--- config.mk ---
export PLATFORM = asap7
export DESIGN_NAME = tug_match_ctrl
export DESIGN_NICKNAME = d
export VERILOG_FILES = /design/src/rtl/tug_pkg.sv /design/src/rtl/rr_arb2.sv /design/src/rtl/tug_match_ctrl.sv
export SDC_FILE = /design/constraint.sdc
export NUM_CORES = 1
export LEC_CHECK = 0
export ABC_AREA = 1
export ABC_CLOCK_PERIOD_IN_PS = 369
export BUFFER_PORTS_ARGS = -buffer_cell BUFx2_ASAP7_75t_R
export CAP_MARGIN = 20
export CORE_MARGIN = 1.5
export CORE_UTILIZATION = 57
export CORNER = BC
export DETAILED_ROUTE_END_ITERATION = 12
export PLACE_DENSITY = 0.87
export SLEW_MARGIN = 20
export SYNTH_ARGS = -nofsm -noshare
export SYNTH_HDL_FRONTEND = slang
export SYNTH_HIERARCHICAL = 1
export SYNTH_MINIMUM_KEEP_SIZE = 0
export SYNTH_SLANG_ARGS = --single-unit
--- constraint.sdc ---
# times in ps, capacitances in fF
create_clock -name clk -period 369 [get_ports clk]
set_input_delay 36.9 -clock clk [delete_from_list [all_inputs] [get_ports clk]]
set_output_delay 36.9 -clock clk [all_outputs]
set_load 2 [all_outputs]
--- src/rtl/tug_pkg.sv ---
// Shared codes for the tug match sequencer: FSM states, tracker positions, winner encoding.
package tug_pkg;

  localparam logic [2:0] ST_IDLE  = 3'b000;
  localparam logic [2:0] ST_ARM   = 3'b001;
  localparam logic [2:0] ST_PLAY  = 3'b010;
  localparam logic [2:0] ST_POINT = 3'b011;
  localparam logic [2:0] ST_OVER  = 3'b100;

  localparam logic [2:0] POS_C   = 3'b000;
  localparam logic [2:0] POS_L1  = 3'b001;
  localparam logic [2:0] POS_L2  = 3'b010;
  localparam logic [2:0] POS_L3  = 3'b011;
  localparam logic [2:0] POS_R1  = 3'b100;
  localparam logic [2:0] POS_R2  = 3'b101;
  localparam logic [2:0] POS_R3  = 3'b110;
  localparam logic [2:0] POS_INV = 3'b111;

  localparam logic [1:0] WIN_NONE  = 2'b00;
  localparam logic [1:0] WIN_LEFT  = 2'b01;
  localparam logic [1:0] WIN_RIGHT = 2'b10;

  // True when the marker sits on either scoring end (L3 or R3).
  function automatic logic pos_is_end(input logic [2:0] p);
    return (p == POS_L3) || (p == POS_R3);
  endfunction

endpackage

--- src/rtl/rr_arb2.sv ---
// Two-player press arbiter: 1-deep pending flag per player, round-robin on contention,
// registered single-cycle grants. Disabled (flags cleared, no grants) outside play.
module rr_arb2
  import tug_pkg::*;
(
  input  logic clk,
  input  logic reset,
  input  logic en,
  input  logic req_l,
  input  logic req_r,
  output logic gnt_l,
  output logic gnt_r
);

  logic pend_l_q, pend_l_d;
  logic pend_r_q, pend_r_d;
  logic rr_r_q, rr_r_d;        // 0: left has priority on next contention, 1: right
  logic gnt_l_q, gnt_l_d;
  logic gnt_r_q, gnt_r_d;
  logic eff_l, eff_r;

  // A fresh press competes in the cycle it arrives; losers wait in their pending flag.
  always_comb begin
    eff_l    = pend_l_q | req_l;
    eff_r    = pend_r_q | req_r;
    gnt_l_d  = 1'b0;
    gnt_r_d  = 1'b0;
    rr_r_d   = rr_r_q;
    if (en) begin
      if (eff_l && eff_r) begin
        gnt_l_d = !rr_r_q;
        gnt_r_d = rr_r_q;
        rr_r_d  = !rr_r_q;
      end else begin
        gnt_l_d = eff_l;
        gnt_r_d = eff_r;
      end
    end
    // A flag survives a grant only if a new press for that player lands in the same cycle.
    pend_l_d = en & ((pend_l_q & req_l) | (eff_l & ~gnt_l_d));
    pend_r_d = en & ((pend_r_q & req_r) | (eff_r & ~gnt_r_d));
  end

  // Arbiter state and registered grants.
  always_ff @(posedge clk or negedge reset) begin
    if (!reset) begin
      pend_l_q <= 1'b0;
      pend_r_q <= 1'b0;
      rr_r_q   <= 1'b0;
      gnt_l_q  <= 1'b0;
      gnt_r_q  <= 1'b0;
    end else begin
      pend_l_q <= pend_l_d;
      pend_r_q <= pend_r_d;
      rr_r_q   <= rr_r_d;
      gnt_l_q  <= gnt_l_d;
      gnt_r_q  <= gnt_r_d;
    end
  end

  assign gnt_l = gnt_l_q;
  assign gnt_r = gnt_r_q;

endmodule

--- src/rtl/tug_match_ctrl.sv ---
// Tug match sequencer: round FSM, shared arm/round timer, end-hold counter, scores and winner.
module tug_match_ctrl
  import tug_pkg::*;
#(
  parameter int SCORE_W   = 4,
  parameter int WIN_SCORE = 5,
  parameter int HOLD_CYC  = 3,
  parameter int ARM_CYC   = 4,
  parameter int ROUND_CYC = 64,
  parameter int TMR_W     = 8
) (
  input  logic               clk,
  input  logic               reset,
  input  logic               start,
  input  logic               l_press,
  input  logic               r_press,
  input  logic [2:0]         pos,
  output logic               move_l,
  output logic               move_r,
  output logic               track_clr,
  output logic [SCORE_W-1:0] score_l,
  output logic [SCORE_W-1:0] score_r,
  output logic [1:0]         winner,
  output logic               danger,
  output logic [2:0]         ctrl_state
);

  logic [2:0]         state_q, state_d;
  logic [TMR_W-1:0]   tmr_q, tmr_d;
  logic [TMR_W-1:0]   hold_q, hold_d;
  logic [SCORE_W-1:0] score_l_q, score_l_d;
  logic [SCORE_W-1:0] score_r_q, score_r_d;
  logic [1:0]         winner_q, winner_d;
  logic               track_clr_q, track_clr_d;
  logic               danger_q, danger_d;
  logic               in_play, at_end, hold_hit, round_over;

  // Scores stop at all-ones rather than wrapping.
  function automatic logic [SCORE_W-1:0] inc_sat(input logic [SCORE_W-1:0] v);
    return (&v) ? v : v + 1'b1;
  endfunction

  assign in_play    = (state_q == ST_PLAY);
  assign at_end     = pos_is_end(pos);
  assign hold_hit   = in_play && at_end && (hold_q == TMR_W'(HOLD_CYC - 1));
  assign round_over = (tmr_q == TMR_W'(ROUND_CYC - 1));

  // Next-state, scoring and strobe decode; a point beats a same-cycle round timeout.
  always_comb begin
    state_d   = state_q;
    score_l_d = score_l_q;
    score_r_d = score_r_q;
    winner_d  = winner_q;
    case (state_q)
      ST_IDLE, ST_OVER: begin
        if (start) begin
          state_d   = ST_ARM;
          score_l_d = '0;
          score_r_d = '0;
          winner_d  = WIN_NONE;
        end
      end
      ST_ARM: begin
        if (tmr_q == TMR_W'(ARM_CYC - 1)) state_d = ST_PLAY;
      end
      ST_PLAY: begin
        if (hold_hit) begin
          state_d = ST_POINT;
          if (pos == POS_L3) score_l_d = inc_sat(score_l_q);
          else               score_r_d = inc_sat(score_r_q);
        end else if (round_over) begin
          state_d = ST_ARM;
        end
      end
      ST_POINT: begin
        if (score_l_q >= SCORE_W'(WIN_SCORE)) begin
          state_d  = ST_OVER;
          winner_d = WIN_LEFT;
        end else if (score_r_q >= SCORE_W'(WIN_SCORE)) begin
          state_d  = ST_OVER;
          winner_d = WIN_RIGHT;
        end else begin
          state_d  = ST_ARM;
        end
      end
      default: state_d = ST_IDLE;
    endcase

    // The one timer restarts at 0 on every state change and only runs in ARM and PLAY.
    tmr_d = ((state_d == state_q) && ((state_q == ST_ARM) || in_play)) ? tmr_q + 1'b1 : '0;
    // Consecutive cycles at an end; any other position (including 111) restarts the count.
    hold_d      = (in_play && at_end) ? hold_q + 1'b1 : '0;
    track_clr_d = (state_d == ST_ARM) && (state_q != ST_ARM);
    danger_d    = in_play && at_end;
  end

  // Match state registers.
  always_ff @(posedge clk or negedge reset) begin
    if (!reset) begin
      state_q     <= ST_IDLE;
      tmr_q       <= '0;
      hold_q      <= '0;
      score_l_q   <= '0;
      score_r_q   <= '0;
      winner_q    <= WIN_NONE;
      track_clr_q <= 1'b0;
      danger_q    <= 1'b0;
    end else begin
      state_q     <= state_d;
      tmr_q       <= tmr_d;
      hold_q      <= hold_d;
      score_l_q   <= score_l_d;
      score_r_q   <= score_r_d;
      winner_q    <= winner_d;
      track_clr_q <= track_clr_d;
      danger_q    <= danger_d;
    end
  end

  rr_arb2 u_arb (
    .clk   (clk),
    .reset (reset),
    .en    (in_play),
    .req_l (l_press),
    .req_r (r_press),
    .gnt_l (move_l),
    .gnt_r (move_r)
  );

  assign track_clr  = track_clr_q;
  assign score_l    = score_l_q;
  assign score_r    = score_r_q;
  assign winner     = winner_q;
  assign danger     = danger_q;
  assign ctrl_state = state_q;

endmodule

==> impl_metrics.tcl, run 1 <==
set metrics [dict create \
    outcome "finished, final reports clean" \
    final.setup_skew_ps 2.99 \
    first_iter_violations 46 \
    ys_warn_count 33 \
    fin_nets 303 \
    io_pins 25 \
    cts_buffer_count 5 \
    crit_path_max_fanout 11 \
    synth.yosys.seq_area_share_pct 40.3 \
    crit_top_cell "NAND3x2_ASAP7_75t_R" \
    stdcell_area_sq_um 38.9 \
    route.detailed.drc 0 \
    mapped_cell_area_sq_um 33.8 \
    final_antenna_net_count 0 \
    finish.utilization_pct 67.1 \
    layout_common_cells "INVx1_ASAP7_75t_R, DFFASRHQNx1_ASAP7_75t_R, TIEHIx1_ASAP7_75t_R" \
    place.gp.congestion 0.523 \
    die-area_sq_um 115 \
    rsz0062_at_grt "false" \
    hold_viol_final 0 \
    cts_tree "built" \
    fillerInstances 314 \
    timing.critical_path.slowest_stage_cell "OAI21x1_ASAP7_75t_R" \
    post_synth_fa_ha_maj_area_fraction_pct 0 \
    synth-compound-area-share_pct 11.5 \
    timing.final.setup_violations 0 \
    placement.setup.worst_slack_ps 115 \
    peakVddDrop_uv 3550 \
    synth_simple_gate_area_share_pct 35.1 \
    clkTransAtPathRegs_ps 23 \
    layout.area.seq_sq_um 13.6 \
    total_global_routing_track_utilization_pct 5.69 \
    hold_start "start" \
    yosysUniqueCellTypes 36 \
    max_clock_freq_mhz 3850 \
    multiInputGateArea_sq_um 16.9 \
    maxCapViolCount 0 \
    timing_max_transition_violations_final 0 \
    hpwl_um 392 \
    syn_avg_cell_area_sq_um 0.145 \
    core_sq_um 58.0 \
    critical_path_class "reg2reg" \
    start_util_pct 58.4 \
    cts-htree-levels 2 \
    cts_resized 0 \
    worst-r2r-setup-slack_ps 109 \
    synth.ff_latch_count 36 \
    clkLatencyLatePin_ps 37 \
    leakagePower_nw 18.7 \
    actual_transition_at_the_worst_max_transition_pin_ps 151 \
    post-layout-total-power_mw 0.483 \
    grt-ovfl-total 0 \
    finalCriticalPeriod_ps 260 \
    post_route_cells_drive_above_1_share_pct 29.4 \
    area_growth_syn_to_layout_pct 14.9 \
    grt_max_degree 37 \
    setup_tns_ps 0 \
    post-route-period-util_pct 70.3 \
    chipWidth_um 10.7 \
    slowest_delay_ps 69 \
    synth-async-reset-ratio_pct 100 \
    layout.cells.most_common "INVx1_ASAP7_75t_R" \
    final_critical_path_setup_slack_ps 109 \
    drt-pass1-iter-count 2 \
    p_per_area_nw_per_um2 12400 \
    arrival_ps 291 \
    regToRegStartpoint "ctrl_state[0]$_DFF_PN0_" \
    insertedDiodeCount 0 \
    postCtsSetupRepairBufs 0 \
    worstPathRequired_ps 400 \
    clock_path_buffers 2 \
    via_count 2000 \
    post_dp_cell_area_sq_um 38.2 \
    post_cts_hold_buffers 0 \
    r2r-end "tmr_q[7]$_DFF_PN0_" \
    min_path_cells 3 \
    die-height_um 10.7 \
    numClockSinks 36 \
    maxSlewHeadroom_pct 52.7 \
    root_buffer "BUFx2_ASAP7_75t_R" \
    worstHoldEndpoint "ctrl_state[2]$_DFF_PN0_" \
    grt_pass1_wl_um 844 \
    cell_depth_of_the_worst_flop_to_flop_path 6 \
    dominant_combinational_cell_family_by_area_after_synthesis "simple AND/OR/NAND/NOR gates" \
    synth-xor-area-share_pct 3.32 \
    wl_per_cell_um 1.38 \
    first_global_vias 1950 \
    ys_flop_type "DFFASRHQNx1_ASAP7_75t_R" \
    worstPathCellList "NAND3x2, AOI21x1, NAND2x2, NAND3x2, OAI21x1, NOR3x2" \
    via_per_inst 5.68 \
    place.port_buffers 24 \
    critical_path.endpoint_type "flip-flop" \
    placementRows 28 \
    routed_wirelength_um 485 \
    critPathLaunchType "flip-flop" \
    min_path_type "in2reg" \
    syn_inst 233 \
]
## flip-flops by register name, indices dropped and copies added (netlist names)
signal and cells:
tmr_q 8, u_arb/gnt_r 1, u_arb/gnt_l 1, score_r 4, hold_q 8, track_clr 1
u_arb/pend_r_q 1, danger 1, score_l 4, u_arb/rr_r_q 1, ctrl_state 3, u_arb/pend_l_q 1
winner 2
## worst max-delay path, delay by kind of cell, from the launching register on
kind,cells,cell delay [ps]
AO/OA/AOI/OAI,2,98
flip-flops,1,65
AND/OR/NAND/NOR,4,84
## cells in the mapped netlist (3+ instances only)
cell | number | share of area (%)
INVx1_ASAP7_75t_R | 39 | 5.0
AND3x2_ASAP7_75t_R | 3 | 0.90
INVx2_ASAP7_75t_R | 6 | 1.0
NOR2x1_ASAP7_75t_R | 20 | 5.2
XOR2x2_ASAP7_75t_R | 5 | 2.4
NAND2x2_ASAP7_75t_R | 5 | 2.2
AND2x2_ASAP7_75t_R | 9 | 2.3
NAND3x1_ASAP7_75t_R | 6 | 2.8
AND3x1_ASAP7_75t_R | 7 | 1.8
OA21x2_ASAP7_75t_R | 4 | 1.2
DFFASRHQNx1_ASAP7_75t_R | 36 | 40
NAND3x2_ASAP7_75t_R | 3 | 2.6
OAI21x1_ASAP7_75t_R | 7 | 2.4
AO21x1_ASAP7_75t_R | 10 | 2.6
NAND2x1_ASAP7_75t_R | 31 | 8.0
AOI21x1_ASAP7_75t_R | 11 | 3.8
NOR3x2_ASAP7_75t_R | 8 | 6.9
## report_power, final
group	total [mW]	internal (mW)	switching, mW
sequential	0.143	0.122	0.0213
combinational	0.256	0.0860	0.170
clock	0.0835	0.0373	0.0462
## per-stage QoR
stage          std cells  hold WS, ps
6_report             352         14.7
5_1_grt              352         11.6
4_1_cts              352         12.8
3_5_place_dp         344         39.9
3_3_place_gp         343         39.2
2_1_floorplan        267         20.0
## logic make-up (layout without fill, tap and decap cells)
kind of cell | after synthesis | in the layout
DFF | 36 | 36
buffers and inverters | 53 | 82
xor gates and xnor gates | 7 | 7
other | 2 | 36
and+or+nand+nor | 99 | 99
AOI/OAI and AO/OA | 36 | 36
## metal layers
metal | track usage (%) | up-vias | wire [um]
M1 | - | 795 | -
M6 | 0 | 0 | 0
M3 | 11.7 | 75 | 248
M4 | 1.90 | 16 | 36
M2 | 12.4 | 1114 | 189
M7 | 0 | - | 0
M5 | 1.60 | 0 | 11
## worst max path at each step
stage / depth (start not counted) / startpoint / slack [ps] / end
detailed placement: 6 / ctrl_state[0]$_DFF_PN0_ / 115 / tmr_q[7]$_DFF_PN0_
CTS: 6 / ctrl_state[0]$_DFF_PN0_ / 110 / tmr_q[7]$_DFF_PN0_
global placement: 7 / ctrl_state[0]$_DFF_PN0_ / 115 / tmr_q[0]$_DFF_PN0_
global route: 6 / ctrl_state[0]$_DFF_PN0_ / 99 / tmr_q[7]$_DFF_PN0_
floorplan: 7 / ctrl_state[0]$_DFF_PN0_ / 175 / tmr_q[0]$_DFF_PN0_
finish: 6 / ctrl_state[0]$_DFF_PN0_ / 109 / tmr_q[7]$_DFF_PN0_
## cell type report
| type | instances | area share [%] |
|---|---|---|
| Multi-Input combinational cell | 142 | 43.4 |
| Sequential cell | 36 | 35.1 |
| Inverter | 49 | 6.41 |
| Timing Repair Buffer | 25 | 5.03 |
| Tap cell | 56 | 4.20 |
| Tie cell | 36 | 4.05 |
| Clock buffer | 8 | 1.76 |
No activity file was read; power rests on OpenSTA's default activity.
==> run 2, diff against run 1 <==
--- a/config.mk
+++ b/config.mk
@@ -5,8 +5,8 @@
 export SDC_FILE = /design/constraint.sdc
 export NUM_CORES = 1
 export LEC_CHECK = 0
-export ABC_AREA = 1
-export ABC_CLOCK_PERIOD_IN_PS = 369
+export ABC_AREA = 0
+export ABC_CLOCK_PERIOD_IN_PS = 256
 export BUFFER_PORTS_ARGS = -buffer_cell BUFx2_ASAP7_75t_R
 export CAP_MARGIN = 20
 export CORE_MARGIN = 1.5
==> constraint.sdc (replaced) <==
# times in ps, capacitances in fF
create_clock -name clk -period 256 [get_ports clk]
set_input_delay 25.6 -clock clk [delete_from_list [all_inputs] [get_ports clk]]
set_output_delay 25.6 -clock clk [all_outputs]
set_load 2 [all_outputs]
==> run 2 against run 1 <==
Synthesized cell count fell by 14%. Final area fell by 11%. Largest cell class is now flip-flops and latches. Highest routed layer unchanged. Critical endpoint is now score_r[2]$_DFFE_PN0P_. Non-clock buffer count is 2 higher. Clock power increased by 90%.
==> impl_metrics.tcl, run 2 <==
set metrics [dict create \
    route.detailed.drc 0 \
    fin_nets 269 \
    grt_pass1_wl_um 836 \
    cts_tree "built" \
    first_global_vias 1867 \
    yosysMostFrequentCell "DFFASRHQNx1_ASAP7_75t_R" \
    worst-r2r-setup-slack_ps 40 \
    grt_max_degree 37 \
    cell_depth_of_the_worst_flop_to_flop_path 5 \
    die-height_um 10.2 \
    start_util_pct 58.3 \
    cts_resized 0 \
    clkLatencyLatePin_ps 39 \
    syn_avg_cell_area_sq_um 0.146 \
    path_depth 5 \
    insertedDiodeCount 0 \
    synth-async-reset-ratio_pct 100 \
    synth.cells.most_frequent "DFFASRHQNx1_ASAP7_75t_R, INVx1_ASAP7_75t_R, AND3x1_ASAP7_75t_R, NAND2x1_ASAP7_75t_R, AO21x1_ASAP7_75t_R" \
    postCtsSetupRepairBufs 0 \
    setup_tns_ps 0 \
    critPathTopFamily "simple AND/OR/NAND/NOR gates" \
    min_path_type "in2reg" \
    post_route_cells_drive_above_1_share_pct 28.6 \
    p_per_area_nw_per_um2 15500 \
    syn_inst 200 \
    wl_m3_um 268 \
    worstSetupStartpoint "hold_q[0]$_DFF_PN0_" \
    cts_buffer_count 5 \
    numClockSinks 36 \
    ys_flop_type "DFFASRHQNx1_ASAP7_75t_R" \
    hpwl_um 384 \
    wl_per_cell_um 1.62 \
    synth_top_area_share_pct 46.8 \
    clkTransAtPathRegs_ps 27 \
    post-synth-top-area-cell "DFFASRHQNx1_ASAP7_75t_R" \
    io_pins 25 \
    maxCapViolCount 0 \
    routed_length_on_m4_um 44 \
    final_antenna_net_count 0 \
    outcome "finished, final reports clean" \
    critPathLaunchType "flip-flop" \
    chipWidth_um 10.2 \
    final.setup_skew_ps 4.01 \
    max_clock_freq_mhz 4630 \
    synth.area.top_cells "DFFASRHQNx1_ASAP7_75t_R, AND3x1_ASAP7_75t_R, NAND2x1_ASAP7_75t_R" \
    critPathCapture "score_r[2]$_DFFE_PN0P_" \
    total_global_routing_track_utilization_pct 6.35 \
    die-area_sq_um 103 \
    placement.setup.worst_slack_ps 45.8 \
    grt-ovfl-total 0 \
    slowest_delay_ps 59 \
    drt-pass1-iter-count 4 \
    mapped_cell_area_sq_um 29.2 \
    area_growth_syn_to_layout_pct 18.4 \
    via_per_inst 6.46 \
    synth.ff_latch_count 36 \
    root_buffer "BUFx2_ASAP7_75t_R" \
    crit_path_max_fanout 8 \
    largest_registers "hold_q x8, tmr_q x8" \
    routed_wirelength_um 509 \
    core_sq_um 50.0 \
    layout_common_cells "DFFASRHQNx1_ASAP7_75t_R, TIEHIx1_ASAP7_75t_R, BUFx2_ASAP7_75t_R" \
    actual_transition_at_the_worst_max_transition_pin_ps 113 \
    clock_path_buffers 2 \
    first_iter_violations 43 \
    synth.yosys.seq_area_share_pct 46.8 \
    place.port_buffers 24 \
    regToRegStartpoint "hold_q[0]$_DFF_PN0_" \
    r2r-end "score_r[2]$_DFFE_PN0P_" \
    critical_path.endpoint_type "flip-flop" \
    worstPathCellList "AND4x1, AND5x2, AO21x1, AND5x1, AO21x2" \
    ys_warn_count 33 \
    top_signal_layer_used "M5" \
    yosysUniqueCellTypes 39 \
    hold_viol_final 0 \
    placementRows 26 \
    rsz0062_at_grt "false" \
    place.gp.congestion 0.577 \
    leakagePower_nw 16.5 \
    timing.critical_path.slowest_stage_cell "DFFASRHQNx1_ASAP7_75t_R" \
    worstPathRequired_ps 283 \
    final_critical_path_setup_slack_ps 39.8 \
    cts-htree-levels 2 \
    drt-m2-wl_um 175 \
    arrival_ps 243 \
    via_count 2027 \
    critical_path_class "reg2reg" \
    timing.final.setup_violations 0 \
    finalCriticalPeriod_ps 216 \
    finish.utilization_pct 69.1 \
    maxSlewHeadroom_pct 64.7 \
    wp_buf_inv 0 \
    post_cts_hold_buffers 0 \
    post-route-period-util_pct 84.5 \
    whs_ps 2.20 \
    timing_max_transition_violations_final 0 \
    peakVddDrop_uv 3990 \
]
-- run 2: final cells by class --
class	count	area, sq um
inverter	28	1.28
clock inverter	1	0.102
timing repair buffer	27	2.01
tie	36	1.57
multi-input combinational	127	13.6
sequential	36	13.6
fill	268	15.5
tap	52	1.52
clock buffer	7	0.831
-- run 2: logic make-up (layout without fill, tap and decap cells) --
kind of cell               Yosys count  in the layout  share of synthesized area (%)
AOI/OAI and AO/OA                   30             30                           12.1
xor gates and xnor gates             6              6                           3.40
adders and majority gates            2              2                          0.899
buffers and inverters               35             63                           6.39
DFF                                 36             36                           46.8
other                                2             36                          0.300
and+or+nand+nor                     89             89                           30.1
-- run 2: worst min-delay path by stage --
stage                                          end  cells past startpoint                      from
after floorplan            ctrl_state[0]$_DFF_PN0_                      0                     reset
after global placement    u_arb/rr_r_q$_DFFE_PN0P_                      1  u_arb/rr_r_q$_DFFE_PN0P_
after detailed placement  u_arb/rr_r_q$_DFFE_PN0P_                      1  u_arb/rr_r_q$_DFFE_PN0P_
after CTS                    u_arb/gnt_r$_DFF_PN0_                      3                   r_press
after global routing         u_arb/gnt_r$_DFF_PN0_                      3                   r_press
final                        u_arb/gnt_r$_DFF_PN0_                      3                   r_press
-- run 2: worst min-delay path, delay by kind of cell --
kind            cells  cell delay [ps]
buf+inv             2               19
compound gates      1               11
-- run 2: through the flow --
stage	std cells	power, mW	cell area, sq um
after global placement	306	0.377	33.6
final	314	0.536	34.6
after detailed placement	306	0.380	33.6
after CTS	314	0.537	34.6
after global routing	314	0.554	34.6
after floorplan	234	0.345	30.7
-- run 2: per-layer routing --
metal,GRT usage (%),vias up
M1,-,763
M2,13.0,1102
M3,13.6,139
M4,1.84,23
M5,2.45,0
M6,0,0
M7,0,-
-- run 2: report_power, final --
group	internal (mW)	switching [mW]
clock	0.0826	0.0760
combinational	0.0828	0.101
sequential	0.161	0.0326
==> run 3, diff against run 2 <==
--- a/config.mk
+++ b/config.mk
@@ -6,7 +6,7 @@
 export NUM_CORES = 1
 export LEC_CHECK = 0
 export ABC_AREA = 0
-export ABC_CLOCK_PERIOD_IN_PS = 256
+export ABC_CLOCK_PERIOD_IN_PS = 223
 export BUFFER_PORTS_ARGS = -buffer_cell BUFx2_ASAP7_75t_R
 export CAP_MARGIN = 20
 export CORE_MARGIN = 1.5
==> constraint.sdc (replaced) <==
# times in ps, capacitances in fF
create_clock -name clk -period 223 [get_ports clk]
set_input_delay 22.3 -clock clk [delete_from_list [all_inputs] [get_ports clk]]
set_output_delay 22.3 -clock clk [all_outputs]
set_load 2 [all_outputs]
==> run 3 against run 2 <==
The run now ends with hold timing unresolved. Critical path depth up 1. Register-to-register slack worse by 24 ps. Combinational power up 30%. Final area grew 1.5%. Global-route usage down 0.065 points. Hold slack lost 2.7 ps. Critical endpoint is now tmr_q[1]$_DFF_PN0_. Largest cell class unchanged.
==> impl_metrics.tcl, run 3 (synthesis results as in run 2) <==
set metrics [dict create \
    max_clock_freq_mhz 4820 \
    numClockSinks 36 \
    rsz0062_at_grt "false" \
    cts_tree "built" \
    worstPathCellList "INVx2, AND5x1, BUFx3, AOI221x1, OA221x2, AND2x2" \
    min_path_type "in2async" \
    finish.utilization_pct 70.1 \
    grt_max_degree 37 \
    p_per_area_nw_per_um2 17100 \
    start_util_pct 58.3 \
    timing.final.setup_violations 0 \
    critical_path.endpoint_type "flip-flop" \
    grt-ovfl-total 0 \
    clkLatencyLatePin_ps 40 \
    first_global_vias 1882 \
    whs_ps -0.516 \
    post-route-period-util_pct 93.1 \
    hpwl_um 379 \
    via_per_inst 6.19 \
    groute.layer.m2.usage_pct 13.6 \
    arrival_ps 244 \
    wp_buf_inv 2 \
    maxCapViolCount 0 \
    setup_tns_ps 0 \
    m3_routing_resource_usage_after_global_routing_pct 13.0 \
    finalCriticalPeriod_ps 208 \
    critPathLaunchType "flip-flop" \
    drt-pass1-iter-count 4 \
    outcome "finished, violations left" \
    place.port_buffers 24 \
    slowest_delay_ps 57 \
    routed_length_on_m4_um 37 \
    global_routing_s_busiest_layer "M2" \
    post_route_cells_drive_above_1_share_pct 30.7 \
    chipWidth_um 10.2 \
    worstPathRequired_ps 259 \
    timing.critical_path.slowest_stage_cell "DFFASRHQNx1_ASAP7_75t_R" \
    insertedDiodeCount 0 \
    area_growth_syn_to_layout_pct 20.1 \
    actual_transition_at_the_worst_max_transition_pin_ps 113 \
    critical_path_class "reg2reg" \
    grt.m4_usage_pct 1.88 \
    drt-m2-wl_um 184 \
    wl_m3_um 248 \
    route.detailed.drc 0 \
    first_iter_violations 28 \
    cts_resized 0 \
    root_buffer "BUFx2_ASAP7_75t_R" \
    fillerInstances 270 \
    violations "hold timing" \
    cts-htree-levels 2 \
    clkTransAtPathRegs_ps 27 \
    routed_wirelength_um 486 \
    crit_path_max_fanout 11 \
    largest_registers "hold_q x8, tmr_q x8" \
    place.gp.congestion 0.568 \
    placementRows 26 \
    postCtsSetupRepairBufs 0 \
    die-area_sq_um 103 \
    cts_buffer_count 5 \
    die-height_um 10.2 \
    hold_viol_final 3 \
    grt_pass1_wl_um 830 \
    wl_per_cell_um 1.51 \
    timing_max_transition_violations_final 0 \
    maxSlewHeadroom_pct 64.8 \
    fin_nets 277 \
    peakVddDrop_uv 3910 \
    post_cts_hold_buffers 1 \
    leakagePower_nw 17.3 \
    clock_path_buffers 2 \
    final_antenna_net_count 0 \
    layout_common_cells "DFFASRHQNx1_ASAP7_75t_R, TIEHIx1_ASAP7_75t_R, BUFx2_ASAP7_75t_R" \
    total_global_routing_track_utilization_pct 6.29 \
    critPathTopFamily "simple AND/OR/NAND/NOR gates" \
    io_pins 25 \
    final.setup_skew_ps 3.79 \
    via_count 1992 \
    core_sq_um 50.0 \
]
==> run 3: changes by cell type in the layout (fill, tap and decap cells not counted), sizes merged <==
cell	delta
BUF	+7
INV	+1
==> run 3: where the power goes <==
group	switching (mW)	internal, mW
logic	0.132	0.108
clock network	0.0867	0.0660
registers	0.0222	0.185
total	0.241	0.359
==> run 3: layout make-up <==
| type | instances | area [sq um] | share of cell area (%) |
|---|---|---|---|
| well taps | 52 | 1.52 | 4.32 |
| flip-flops and latches | 36 | 13.6 | 38.9 |
| inverters | 28 | 1.28 | 3.66 |
| repair buffers | 35 | 2.70 | 7.69 |
| clock buffers | 6 | 0.598 | 1.70 |
| multi-input cells | 127 | 13.6 | 38.8 |
| tie cells | 36 | 1.57 | 4.49 |
| clock inverters | 2 | 0.160 | 0.457 |
==> run 3: worst paths after layout <==
check	end	depth (start not counted)	from	slack [ps]
worst max register to register	tmr_q[1]$_DFF_PN0_	6	ctrl_state[1]$_DFF_PN0_	15
min in group clk	u_arb/gnt_l$_DFF_PN0_	4	l_press	4
worst max-delay path	tmr_q[1]$_DFF_PN0_	6	ctrl_state[1]$_DFF_PN0_	15
max in group asynchronous	tmr_q[2]$_DFF_PN0_	1	reset	199
worst min register to register	u_arb/rr_r_q$_DFFE_PN0P_	1	u_arb/rr_r_q$_DFFE_PN0P_	43
worst min-delay path	u_arb/pend_l_q$_DFF_PN0_	1	reset	-0.5
==> run 3: layer usage <==
layer	share of wire, %	up-vias
M1	-	780
M2	38	1068
M3	51	121
M4	7.6	23
M5	3.3	0
M6	0	0
M7	0	-
==> run 3: stage by stage <==
step                      worst slack [ps]  hold WS (ps)  total power, mW  instance area, sq um  instances
after global placement                23.2          42.5            0.448                  34.2        313
after detailed placement              19.0          42.5            0.451                  34.2        313
after floorplan                       19.5          5.40            0.397                  30.7        234
after global routing                  9.27        0.0726            0.621                  35.1        322
after CTS                             14.9        0.0177            0.600                  35.1        322
final                                 15.3        -0.516            0.600                  35.1        322
==> run 3: worst reg2reg max path, delay by kind of cell, from the launching register on <==
| family | cells | stage delay [ps] |
|---|---|---|
| compound gates | 2 | 48 |
| buf+inv | 2 | 40 |
| simple gates | 2 | 59 |
| flops | 1 | 57 |
